<file path="src/rtl/fp_pkg.sv">
`default_nettype none
// =====================================================================
// Package : fp -- fixed-point word type shared by the dendrite datapath
// Rev     : 1.0
// =====================================================================
package fp;
  localparam int WORD_LENGTH = 16;
  typedef logic [WORD_LENGTH-1:0] fpType;
endpackage
`default_nettype wire

</file>
<file path="src/rtl/dendrite_cfg_pkg.sv">
`default_nettype none
// =====================================================================
// Package : dendrite_cfg_pkg -- shared types for the dendrite cfg loader
// Rev     : 1.0
// =====================================================================
package dendrite_cfg_pkg;
  localparam int STAGES_PER_DENDRITE = 3;
  localparam fp::fpType PAD_WORD = '0;

  typedef enum logic [2:0] {
    ST_IDLE   = 3'd0,
    ST_SETUP  = 3'd1,
    ST_HIGH   = 3'd2,
    ST_SETTLE = 3'd3,
    ST_DONE   = 3'd4
  } state_t;
endpackage
`default_nettype wire

</file>
<file path="src/rtl/dendrite_cfg_sequencer_word_buffer.sv">
`default_nettype none
// =====================================================================
// Module : cfg_word_buffer -- host word store, written once, read in order
// Rev    : 1.0
// =====================================================================
module cfg_word_buffer #(
  parameter int DEPTH = 8
) (
  input  logic                             clk,
  input  logic                             reset,
  input  logic                             clear,
  input  logic                             wr_en,
  input  logic [fp::WORD_LENGTH-1:0]       wr_data,
  input  logic                             rd_en,
  output logic [fp::WORD_LENGTH-1:0]       rd_data,
  output logic [$clog2(DEPTH+1)-1:0]       count,
  output logic                             full
);
  localparam int CW = $clog2(DEPTH + 1);
  localparam int PW = (DEPTH > 1) ? $clog2(DEPTH) : 1;

  fp::fpType         r_mem [DEPTH];
  logic [CW-1:0]     r_wr_ptr;
  logic [CW-1:0]     r_rd_ptr;
  logic [CW-1:0]     r_count;
  logic              w_full;
  logic              w_wr_fire;

  // Pointers are one bit wider than the index so they can sit at DEPTH without wrapping
  assign w_full    = (r_count == CW'(DEPTH));
  assign w_wr_fire = wr_en && !w_full;

  always_ff @(posedge clk) begin
    if (w_wr_fire) r_mem[r_wr_ptr[PW-1:0]] <= wr_data;
  end

  always_ff @(posedge clk or negedge reset) begin
    if (!reset) begin
      r_wr_ptr <= '0;
      r_rd_ptr <= '0;
      r_count  <= '0;
    end else if (clear) begin
      r_wr_ptr <= '0;
      r_rd_ptr <= '0;
      r_count  <= '0;
    end else begin
      if (w_wr_fire) begin
        r_wr_ptr <= r_wr_ptr + CW'(1);
        r_count  <= r_count + CW'(1);
      end
      if (rd_en) r_rd_ptr <= r_rd_ptr + CW'(1);
    end
  end

  assign rd_data = r_mem[r_rd_ptr[PW-1:0]];
  assign count   = r_count;
  assign full    = w_full;
endmodule
`default_nettype wire

</file>
<file path="src/rtl/dendrite_cfg_sequencer.sv">
`default_nettype none
// =====================================================================
// Module : dendrite_cfg_sequencer -- serialises buffered E_l/tau_mem words
//          onto the dendrite cfg chain with a divided data clock
// Rev    : 1.0
// =====================================================================
module dendrite_cfg_sequencer
  import dendrite_cfg_pkg::*;
#(
  parameter int NUM_DENDRITES = 4,
  parameter int CLK_DIV       = 2,
  parameter int SETTLE_CYCLES = 2
) (
  input  logic                       clk,
  input  logic                       reset,
  input  logic                       wr_valid,
  output logic                       wr_ready,
  input  logic [fp::WORD_LENGTH-1:0] wr_data,
  input  logic                       start,
  output logic                       start_err,
  output logic                       busy,
  output logic                       done,
  output logic                       cfg_data_clk,
  output logic [fp::WORD_LENGTH-1:0] cfg_data,
  output logic                       dend_hold
);
  localparam int DEPTH = 2 * NUM_DENDRITES;
  localparam int CW    = $clog2(DEPTH + 1);
  localparam int DW    = (CLK_DIV > 1) ? $clog2(CLK_DIV) : 1;
  localparam int NW    = (NUM_DENDRITES > 1) ? $clog2(NUM_DENDRITES) : 1;
  localparam int SW    = (SETTLE_CYCLES > 1) ? $clog2(SETTLE_CYCLES) : 1;
  localparam int SETTLE_LAST = (SETTLE_CYCLES > 0) ? SETTLE_CYCLES - 1 : 0;

  state_t          r_state;
  state_t          w_state_nxt;
  logic [DW-1:0]   r_div;
  logic [1:0]      r_slot;
  logic [NW-1:0]   r_dend;
  logic [SW-1:0]   r_settle;
  logic            r_out_en;
  logic            r_start_err;
  logic            r_cfg_data_clk;
  fp::fpType       r_cfg_data;

  logic            w_div_last;
  logic            w_last_push;
  logic            w_settle_last;
  logic            w_buf_full;
  logic [CW-1:0]   w_count;
  fp::fpType       w_rd_data;
  logic            w_wr_ready;
  logic            w_wr_fire;
  logic            w_start_ok;
  logic            w_start_bad;
  logic [1:0]      w_slot_nxt;
  logic [1:0]      w_load_slot;
  logic            w_load;
  logic            w_rd_en;

  assign w_div_last    = (r_div == DW'(CLK_DIV - 1));
  assign w_last_push   = (r_slot == 2'(STAGES_PER_DENDRITE - 1)) &&
                         (r_dend == NW'(NUM_DENDRITES - 1));
  assign w_settle_last = (r_settle == SW'(SETTLE_LAST));
  assign w_slot_nxt    = (r_slot == 2'(STAGES_PER_DENDRITE - 1)) ? 2'd0 : r_slot + 2'd1;

  // r_out_en keeps wr_ready low while reset is held
  assign w_wr_ready  = r_out_en && (r_state == ST_IDLE) && !w_buf_full;
  assign w_wr_fire   = wr_valid && w_wr_ready;
  assign w_start_ok  = start && (r_state == ST_IDLE) && (w_count == CW'(DEPTH));
  assign w_start_bad = start && (r_state == ST_IDLE) && (w_count != CW'(DEPTH));

  // Slot 0 of every dendrite is the pad for its output register stage
  assign w_load_slot = (r_state == ST_IDLE) ? 2'd0 : w_slot_nxt;
  assign w_rd_en     = w_load && (w_load_slot != 2'd0);

  cfg_word_buffer #(
    .DEPTH (DEPTH)
  ) u_buf (
    .clk     (clk),
    .reset   (reset),
    .clear   (r_state == ST_DONE),
    .wr_en   (w_wr_fire),
    .wr_data (wr_data),
    .rd_en   (w_rd_en),
    .rd_data (w_rd_data),
    .count   (w_count),
    .full    (w_buf_full)
  );

  always_comb begin
    w_state_nxt = r_state;
    w_load      = 1'b0;
    case (r_state)
      ST_IDLE: begin
        if (w_start_ok) begin
          w_state_nxt = ST_SETUP;
          w_load      = 1'b1;
        end
      end
      ST_SETUP: begin
        if (w_div_last) w_state_nxt = ST_HIGH;
      end
      ST_HIGH: begin
        if (w_div_last) begin
          if (!w_last_push) begin
            w_state_nxt = ST_SETUP;
            w_load      = 1'b1;
          end else if (SETTLE_CYCLES == 0) begin
            w_state_nxt = ST_DONE;
          end else begin
            w_state_nxt = ST_SETTLE;
          end
        end
      end
      ST_SETTLE: begin
        if (w_settle_last) w_state_nxt = ST_DONE;
      end
      ST_DONE: w_state_nxt = ST_IDLE;
      default: w_state_nxt = ST_IDLE;
    endcase
  end

  always_ff @(posedge clk or negedge reset) begin
    if (!reset) begin
      r_state        <= ST_IDLE;
      r_div          <= '0;
      r_slot         <= '0;
      r_dend         <= '0;
      r_settle       <= '0;
      r_out_en       <= 1'b0;
      r_start_err    <= 1'b0;
      r_cfg_data_clk <= 1'b0;
      r_cfg_data     <= '0;
    end else begin
      r_state        <= w_state_nxt;
      r_out_en       <= 1'b1;
      r_start_err    <= w_start_bad;
      r_cfg_data_clk <= (w_state_nxt == ST_HIGH);

      if (w_load) r_cfg_data <= (w_load_slot == 2'd0) ? PAD_WORD : w_rd_data;

      if (w_state_nxt != r_state) begin
        r_div <= '0;
      end else if ((r_state == ST_SETUP) || (r_state == ST_HIGH)) begin
        r_div <= r_div + DW'(1);
      end

      if (r_state == ST_IDLE) begin
        r_slot <= '0;
        r_dend <= '0;
      end else if ((r_state == ST_HIGH) && w_div_last && !w_last_push) begin
        r_slot <= w_slot_nxt;
        if (w_slot_nxt == 2'd0) r_dend <= r_dend + NW'(1);
      end

      if (r_state == ST_SETTLE) r_settle <= r_settle + SW'(1);
      else                      r_settle <= '0;
    end
  end

  assign wr_ready     = w_wr_ready;
  assign start_err    = r_start_err;
  assign busy         = (r_state == ST_SETUP) || (r_state == ST_HIGH) || (r_state == ST_SETTLE);
  assign done         = (r_state == ST_DONE);
  assign dend_hold    = busy;
  assign cfg_data_clk = r_cfg_data_clk;
  assign cfg_data     = r_cfg_data;
endmodule
`default_nettype wire

</file>
<file path="config.mk">
export PLATFORM = asap7
export DESIGN_NAME = dendrite_cfg_sequencer
export DESIGN_NICKNAME = d
export VERILOG_FILES = /design/src/rtl/fp_pkg.sv /design/src/rtl/dendrite_cfg_pkg.sv /design/src/rtl/dendrite_cfg_sequencer_word_buffer.sv /design/src/rtl/dendrite_cfg_sequencer.sv
export SDC_FILE = /design/constraint.sdc
export NUM_CORES = 1
export LEC_CHECK = 0
export ABC_AREA = 0
export BUFFER_PORTS_ARGS = -buffer_cell BUFx3_ASAP7_75t_R
export CAP_MARGIN = 20
export CORE_ASPECT_RATIO = 0.8
export CORE_MARGIN = 1.2
export CORE_UTILIZATION = 50
export CORNER = BC
export DETAILED_ROUTE_END_ITERATION = 8
export PLACE_DENSITY_LB_ADDON = 0.12
export SYNTH_ARGS = -nofsm -noshare
export SYNTH_HDL_FRONTEND = slang
export SYNTH_SLANG_ARGS = --single-unit
</file>
<file path="constraint.sdc">
# times in ps, capacitances in fF
create_clock -name clk -period 195 [get_ports clk]
set_clock_uncertainty 5 [all_clocks]
set_input_delay 39 -clock clk [delete_from_list [all_inputs] [get_ports clk]]
set_output_delay 39 -clock clk [all_outputs]
set_load 5 [all_outputs]
</file>
==> results of run 1 <==
## state kept, by name, indices dropped and copies added, names as in the netlist, 2 cells and up
name	count
r_state	3
r_dend	2
u_buf.r_wr_ptr	3
u_buf.count	4
cfg_data	16
u_buf.r_rd_ptr	3
u_buf.r_mem	128
r_slot	2
## cell type report
type | instances | area share (%)
multi-input cells | 529 | 39.2
clock buffers | 26 | 3.73
flip-flops and latches | 166 | 35.9
repair buffers | 170 | 12.4
tie cells | 39 | 1.18
clock inverters | 6 | 0.385
inverters | 168 | 5.14
well taps | 102 | 2.06
## worst register-to-register path: stages (launching register included)
cell and delay (ps):
DFFASRHQNx1 57, NAND3x2 21, BUFx3 15, OR2x2 21, BUFx6f 18, BUFx3 17, NOR3x2 12, BUFx6f 18
OA21x2 27
## cell usage after synthesis (2+ instances only)
cell type / instances / area share, %
AND3x1: 6 / 0.43
AO31x2: 2 / 0.38
OAI21x1: 2 / 0.19
OA21x2: 116 / 9.6
AND4x1: 26 / 2.2
INVx1: 167 / 5.9
OR2x2: 3 / 0.21
NOR3x1: 3 / 0.39
OA211x2: 65 / 6.1
BUFx2: 71 / 4.2
XNOR2x2: 2 / 0.26
AO21x2: 10 / 0.83
BUFx12f: 2 / 0.43
AO21x1: 12 / 0.85
NOR3x2: 5 / 1.2
OR4x1: 121 / 10
BUFx6f: 9 / 1.1
BUFx3: 15 / 1.1
DFFASRHQNx1: 38 / 12
DFFHQNx1: 128 / 30
AOI211x1: 3 / 0.43
NAND2x1: 70 / 5.0
AND2x2: 8 / 0.57
BUFx4f: 6 / 0.57
OR5x1: 2 / 0.19
OA31x2: 3 / 0.53
OR3x1: 41 / 2.9
NOR2x1: 6 / 0.43
AO32x1: 16 / 1.5
## what timing repair did
action,in CTS,in global routing
gates cloned,1,4
endpoints found under the hold margin,53,0
setup buffers,9,13
hold buffers,17,0
gates resized for setup,22,21
setup endpoints to repair,57,140
pin swaps,7,6
## path summary, 6_finish.rpt
path / slack [ps] / startpoint / endpoint / cells after the start
worst min-delay path: 3 / wr_data[11] / u_buf.r_mem[0][11]$_DFFE_PP_ / 3
worst max-delay path: -43 / r_state[1]$_DFF_PN0_ / wr_ready / 5
min in group asynchronous: 15 / reset / r_div$_DFFE_PN0P_ / 3
worst min register to register: 41 / u_buf.r_mem[5][12]$_DFFE_PP_ / u_buf.r_mem[5][12]$_DFFE_PP_ / 2
worst max register to register: -23 / r_state[1]$_DFF_PN0_ / u_buf.r_mem[7][6]$_DFFE_PP_ / 8
max in group asynchronous: 135 / reset / cfg_data[14]$_DFFE_PN0P_ / 3
## layer usage
layer,GRT usage [%],vias to the layer above,share of wire (%)
M1,-,3541,-
M2,28.2,5286,42
M6,0,0,0
M7,0,-,0
M5,1.84,0,1.2
M4,2.48,49,11
M3,20.9,658,46
## logic make-up after synthesis
family	count (synthesis)	share of synthesized area, %
other	1	0.0354
and+or+nand+nor	294	23.8
DFF	166	41.9
buffers and inverters	271	13.3
xor gates and xnor gates	2	0.260
AOI/OAI and AO/OA	231	20.7
## per-stage QoR
| step | cell area, µm² | power, W | TNS [ps] |
|---|---|---|---|
| 6_report | 144 | 0.00753 | -2252 |
| 5_1_grt | 144 | 0.00775 | -2972 |
| 4_1_cts | 141 | 0.00743 | -528 |
| 3_5_place_dp | 132 | 0.00608 | -101 |
| 3_3_place_gp | 132 | 0.00606 | -69.5 |
| 2_1_floorplan | 125 | 0.00552 | -0.610 |
## where the power goes
group          internal (W)  switching [W]  total, W  leakage [nW]
Combinational       0.00184        0.00167   0.00351          59.6
Sequential          0.00238       0.000325   0.00270          23.4
Clock              0.000785       0.000529   0.00131          5.53
==> metrics.txt, run 1 <==
result of the run=complete, but fails checks; violated checks=negative setup slack; post-route clock period utilization=122%; clock tree from TritonCTS=done; leakage=88.6 nW; number of cells produced by synthesis=965; remaining design rule violation count=0; number of vias per cell=7.91; crit-path max FO=3; CTS root buf=BUFx4; worst hold margin=3.41 ps; slack of the critical path=-43.3 ps; number of flip-flops and latches in the synthesized netlist=166; setup slack after placement=-6.43 ps; number of nets in the layout=1111; Pre-antenna DRT Iters=4; combined area of all synthesized cells=123 µm²; total global routing track utilization=11.0%; die outline area=328 µm²; number of inserted diodes=0; Warnings, synthesis=1; number of fillers in the final layout=1246; RSZ-0062 raised after global routing=yes; category of the worst setup path capture point=output pin; layout cell share with drive strength beyond 1=39.1%; initial detailed-routing violation count=338; remaining antenna violation count after routing=0; critical path start-end classification=reg -> out; RePlAce Congestion=0.569; routed wl M4=337 µm; buffer levels on the longest clock path=2; average wire per standard cell=2.50 µm; wl on M2=1270 µm; count of final setup violators=152; register area=51.7 µm²; pin count of the biggest net entering global routing=58; WP data required=151 ps; DPL Wire Length=1950 µm; number of placed instances with taps included=1130; ports placed on the boundary=42; vias in the first global route=8022; gr ovfl total=0; TritonCTS sink count=166; CP Cell Sequence=NAND3x2 > BUFx6f > NOR2x2 > AND2x4 > BUFx6f; worst-case vdd ir drop=0.0123 V; Core Rows=51; Most Frequent Cell on Critical Path=BUFx6f; Die Span X=20.0 µm; top achievable clock speed=4200 MHz; normalized max-slew margin=58.1%; number of max-cap violations=0; final critical-path required period=238 ps; power per standard cell area=52200 nW/µm²; register clock-pin slew on the reported worst setup and hold paths=16 ps; biggest cell delay along the critical path=57 ps; overall via count from detail_route=9534; M3 WL post-DR=1380 µm; core area=241 µm²; first-pass GRT wire length=4510 µm; worst slew pin tran=134 ps; total area of multi-input combinational cells=56.4 µm²; vertical die dimension=16.5 µm; Avg Inst Size Synth=0.128 µm²; Clock Latency Late Sink=64 ps; leading cell types in the layout, fill and taps excluded=INVx1 (165), DFFHQNx1 (128), OR4x1 (121); critical path launch point type=register; fraction of the yosys area taken by sequential cells=41.9%; final standard cell utilization of the core=59.8%; Most used DFF post-synth=DFFHQNx1; Inserted Clock Buffers=17; number of buffer cells added on primary ports=41; count of different cell masters after synthesis=36; family of cells with the greatest summed delay on the critical path=flip-flops; drt total wl=3020 µm; most common library cell in the layout ignoring fill and taps=INVx1; Worst Hold Class=in -> reg; depth of the CTS H-tree=4; synthesis-to-layout area growth=16.8%; initial cell density of the core=51.2%; slowest stage cell, crit path=DFFASRHQNx1; non-filler instance count after layout=1206; async set-reset flop share out of synthesis=22.9%; number of endpoints with negative hold slack in the final report=0; data arrival time of the critical path=194 ps; WP buf/inv=2; max-slew violations=0
Note: power is estimated with default switching activity, not from simulation.
==> run 2: changes to the inputs <==
BUFFER_PORTS_ARGS = -buffer_cell BUFx2_ASAP7_75t_R   (was -buffer_cell BUFx3_ASAP7_75t_R)
==> metrics.txt, run 2 (synthesis gave the netlist of run 1 again) <==
worst-case vdd ir drop=0.0134 V (+8.8%); Pre-antenna DRT Iters=4 (unchanged); critical path start-end classification=reg -> out; count of final setup violators=59 (-61%); routed wl M4=340 µm (+0.89%); number of vias per cell=7.78 (-1.6%); overall via count from detail_route=9277 (-2.7%); RePlAce Congestion=0.580 (+1.9%); DPL Wire Length=1960 µm (+0.47%); CTS root buf=BUFx4; normalized max-slew margin=58.6% (+0.56 points); number of buffer cells added on primary ports=41 (unchanged); pin count of the biggest net entering global routing=39 (-33%); gr ovfl total=0 (unchanged); Max Used Layer=M5; slack of the critical path=-41.1 ps (+2.16 ps); data arrival time of the critical path=192 ps (-2 ps); layout cell share with drive strength beyond 1=38.5% (-0.60 points); average wire per standard cell=2.51 µm (+0.14%); max reg flops=128 (unchanged); vertical die dimension=16.5 µm (unchanged); TritonCTS sink count=166 (unchanged); Core Rows=51 (unchanged); register clock-pin slew on the reported worst setup and hold paths=15 ps (about the same); vias in the first global route=7913 (-1.4%); number of inserted diodes=0 (unchanged); share of power burned in registers=36.2% (+0.3 points); total global routing track utilization=10.7% (-0.29 points); category of the worst setup path capture point=output pin; share of total power in combinational logic=46.7% (about the same); ports placed on the boundary=42 (unchanged); post-route clock period utilization=121% (-1.1 points); worst slew pin tran=132 ps (-1.79 ps); buffer levels on the longest clock path=2 (unchanged); switching fraction of total power=33.7% (+0.17 points); number of fillers in the final layout=1268 (+1.8%); leakage=86.9 nW (-2.0%); depth of the CTS H-tree=4 (unchanged); area of placed instances=133 µm² (+0.39%); RSZ-0062 raised after global routing=yes; critical path launch point type=register; net switching component of the power=0.00251 W (-0.26%); synthesis-to-layout area growth=15.4%; internal power=0.00495 W (-1.0%); initial detailed-routing violation count=247 (-27%); remaining design rule violation count=0 (unchanged); finished layout cell area=142 µm² (-1.2%); number of endpoints with negative hold slack in the final report=0 (unchanged); core area=241 µm² (unchanged); initial cell density of the core=51.2% (unchanged); crit-path max FO=3 (unchanged); top achievable clock speed=4240 MHz (+0.92%); number of nets in the layout=1097 (-1.3%); power per standard cell area=52400 nW/µm² (+0.41%); violated checks=negative setup slack; Clock Latency Late Sink=64 ps (about the same); M3 WL post-DR=1380 µm (unchanged); Inserted Clock Buffers=17 (unchanged); power share of the clock group=17.1% (-0.4 points); Worst Hold Class=in -> reg; leading cell types in the layout, fill and taps excluded=INVx1 (163), DFFHQNx1 (128), OR4x1 (120); drt total wl=2990 µm (-1.0%); clock tree from TritonCTS=done; Die Span X=20.0 µm (unchanged); die outline area=328 µm² (unchanged); most common library cell in the layout ignoring fill and taps=INVx1; remaining antenna violation count after routing=0 (unchanged); setup slack after placement=2.73 ps (+9.16 ps); first-pass GRT wire length=4390 µm (-2.6%); final critical-path required period=236 ps (-2.16 ps); wl on M2=1240 µm (-2.6%); worst hold margin=3.79 ps (+0.374 ps); result of the run=complete, but fails checks; number of max-cap violations=0 (unchanged); WP data required=151 ps (about the same); max-slew violations=0 (unchanged)
==> run 2: final timing paths <==
kind	startpoint	end	slack [ps]	depth (start not counted)
worst min-delay path	wr_data[1]	u_buf.r_mem[0][1]$_DFFE_PP_	4	3
worst max-delay path	u_buf.count[1]$_DFFE_PN0P_	wr_ready	-41	5
worst max register to register	r_state[2]$_DFF_PN0_	cfg_data[10]$_DFFE_PN0P_	-19	8
max in group asynchronous	reset	cfg_data[0]$_DFFE_PN0P_	147	2
worst min register to register	u_buf.r_mem[7][3]$_DFFE_PP_	u_buf.r_mem[7][3]$_DFFE_PP_	41	2
min in group asynchronous	reset	r_dend[1]$_DFFE_PN0P_	5	2
==> run 2: metal layers <==
layer,vias to the layer above,global-route usage (%)
M2,5132,27.1
M6,0,0
M7,-,0
M3,577,20.1
M5,0,1.67
M4,54,3.11
M1,3514,-
==> run 2: final cells by class <==
| type | instances | area (µm²) | area share [%] |
|---|---|---|---|
| Clock buffer | 24 | 5.07 | 3.56 |
| Clock inverter | 8 | 0.875 | 0.614 |
| Inverter | 168 | 7.46 | 5.24 |
| Multi-Input combinational cell | 528 | 56.2 | 39.4 |
| Sequential cell | 166 | 51.7 | 36.3 |
| Tap cell | 102 | 2.97 | 2.09 |
| Tie cell | 39 | 1.71 | 1.20 |
| Timing Repair Buffer | 157 | 16.4 | 11.5 |
==> run 2: metrics by stage <==
stage / TNS, ps / cells / power (W) / util, %
after CTS: -255 / 1182 / 0.00741 / 58.5
after global placement: 0 / 1134 / 0.00607 / 55.1
after global routing: -880 / 1192 / 0.00769 / 59.1
final: -480 / 1192 / 0.00747 / 59.1
after floorplan: -0.610 / 1003 / 0.00552 / -
after detailed placement: 0 / 1134 / 0.00609 / 55.1
==> run 2: power by group through the flow <==
stage               Sequential (W)  Combinational [W]  Clock, W
floorplan                  0.00271            0.00280         0
CTS                        0.00271            0.00341   0.00129
global placement           0.00275            0.00333         0
finish                     0.00270            0.00349   0.00128
detailed placement         0.00275            0.00334         0
global route               0.00273            0.00363   0.00132
==> run 2: worst max-delay path, cell delays in order (launching register included) <==
cell         delay, ps
DFFASRHQNx1         48
BUFx6f              16
INVx3                5
OR4x1               27
AND2x4              16
BUFx6f              13
==> run 2: timing repair <==
action / CTS / global route
gates cloned: 0 / 3
gates resized for setup: 21 / 14
setup endpoints to repair: 4 / 123
pin swaps: 14 / 10
hold buffers: 5 / 2
hold endpoints to repair: 38 / 2
setup buffers: 11 / 5
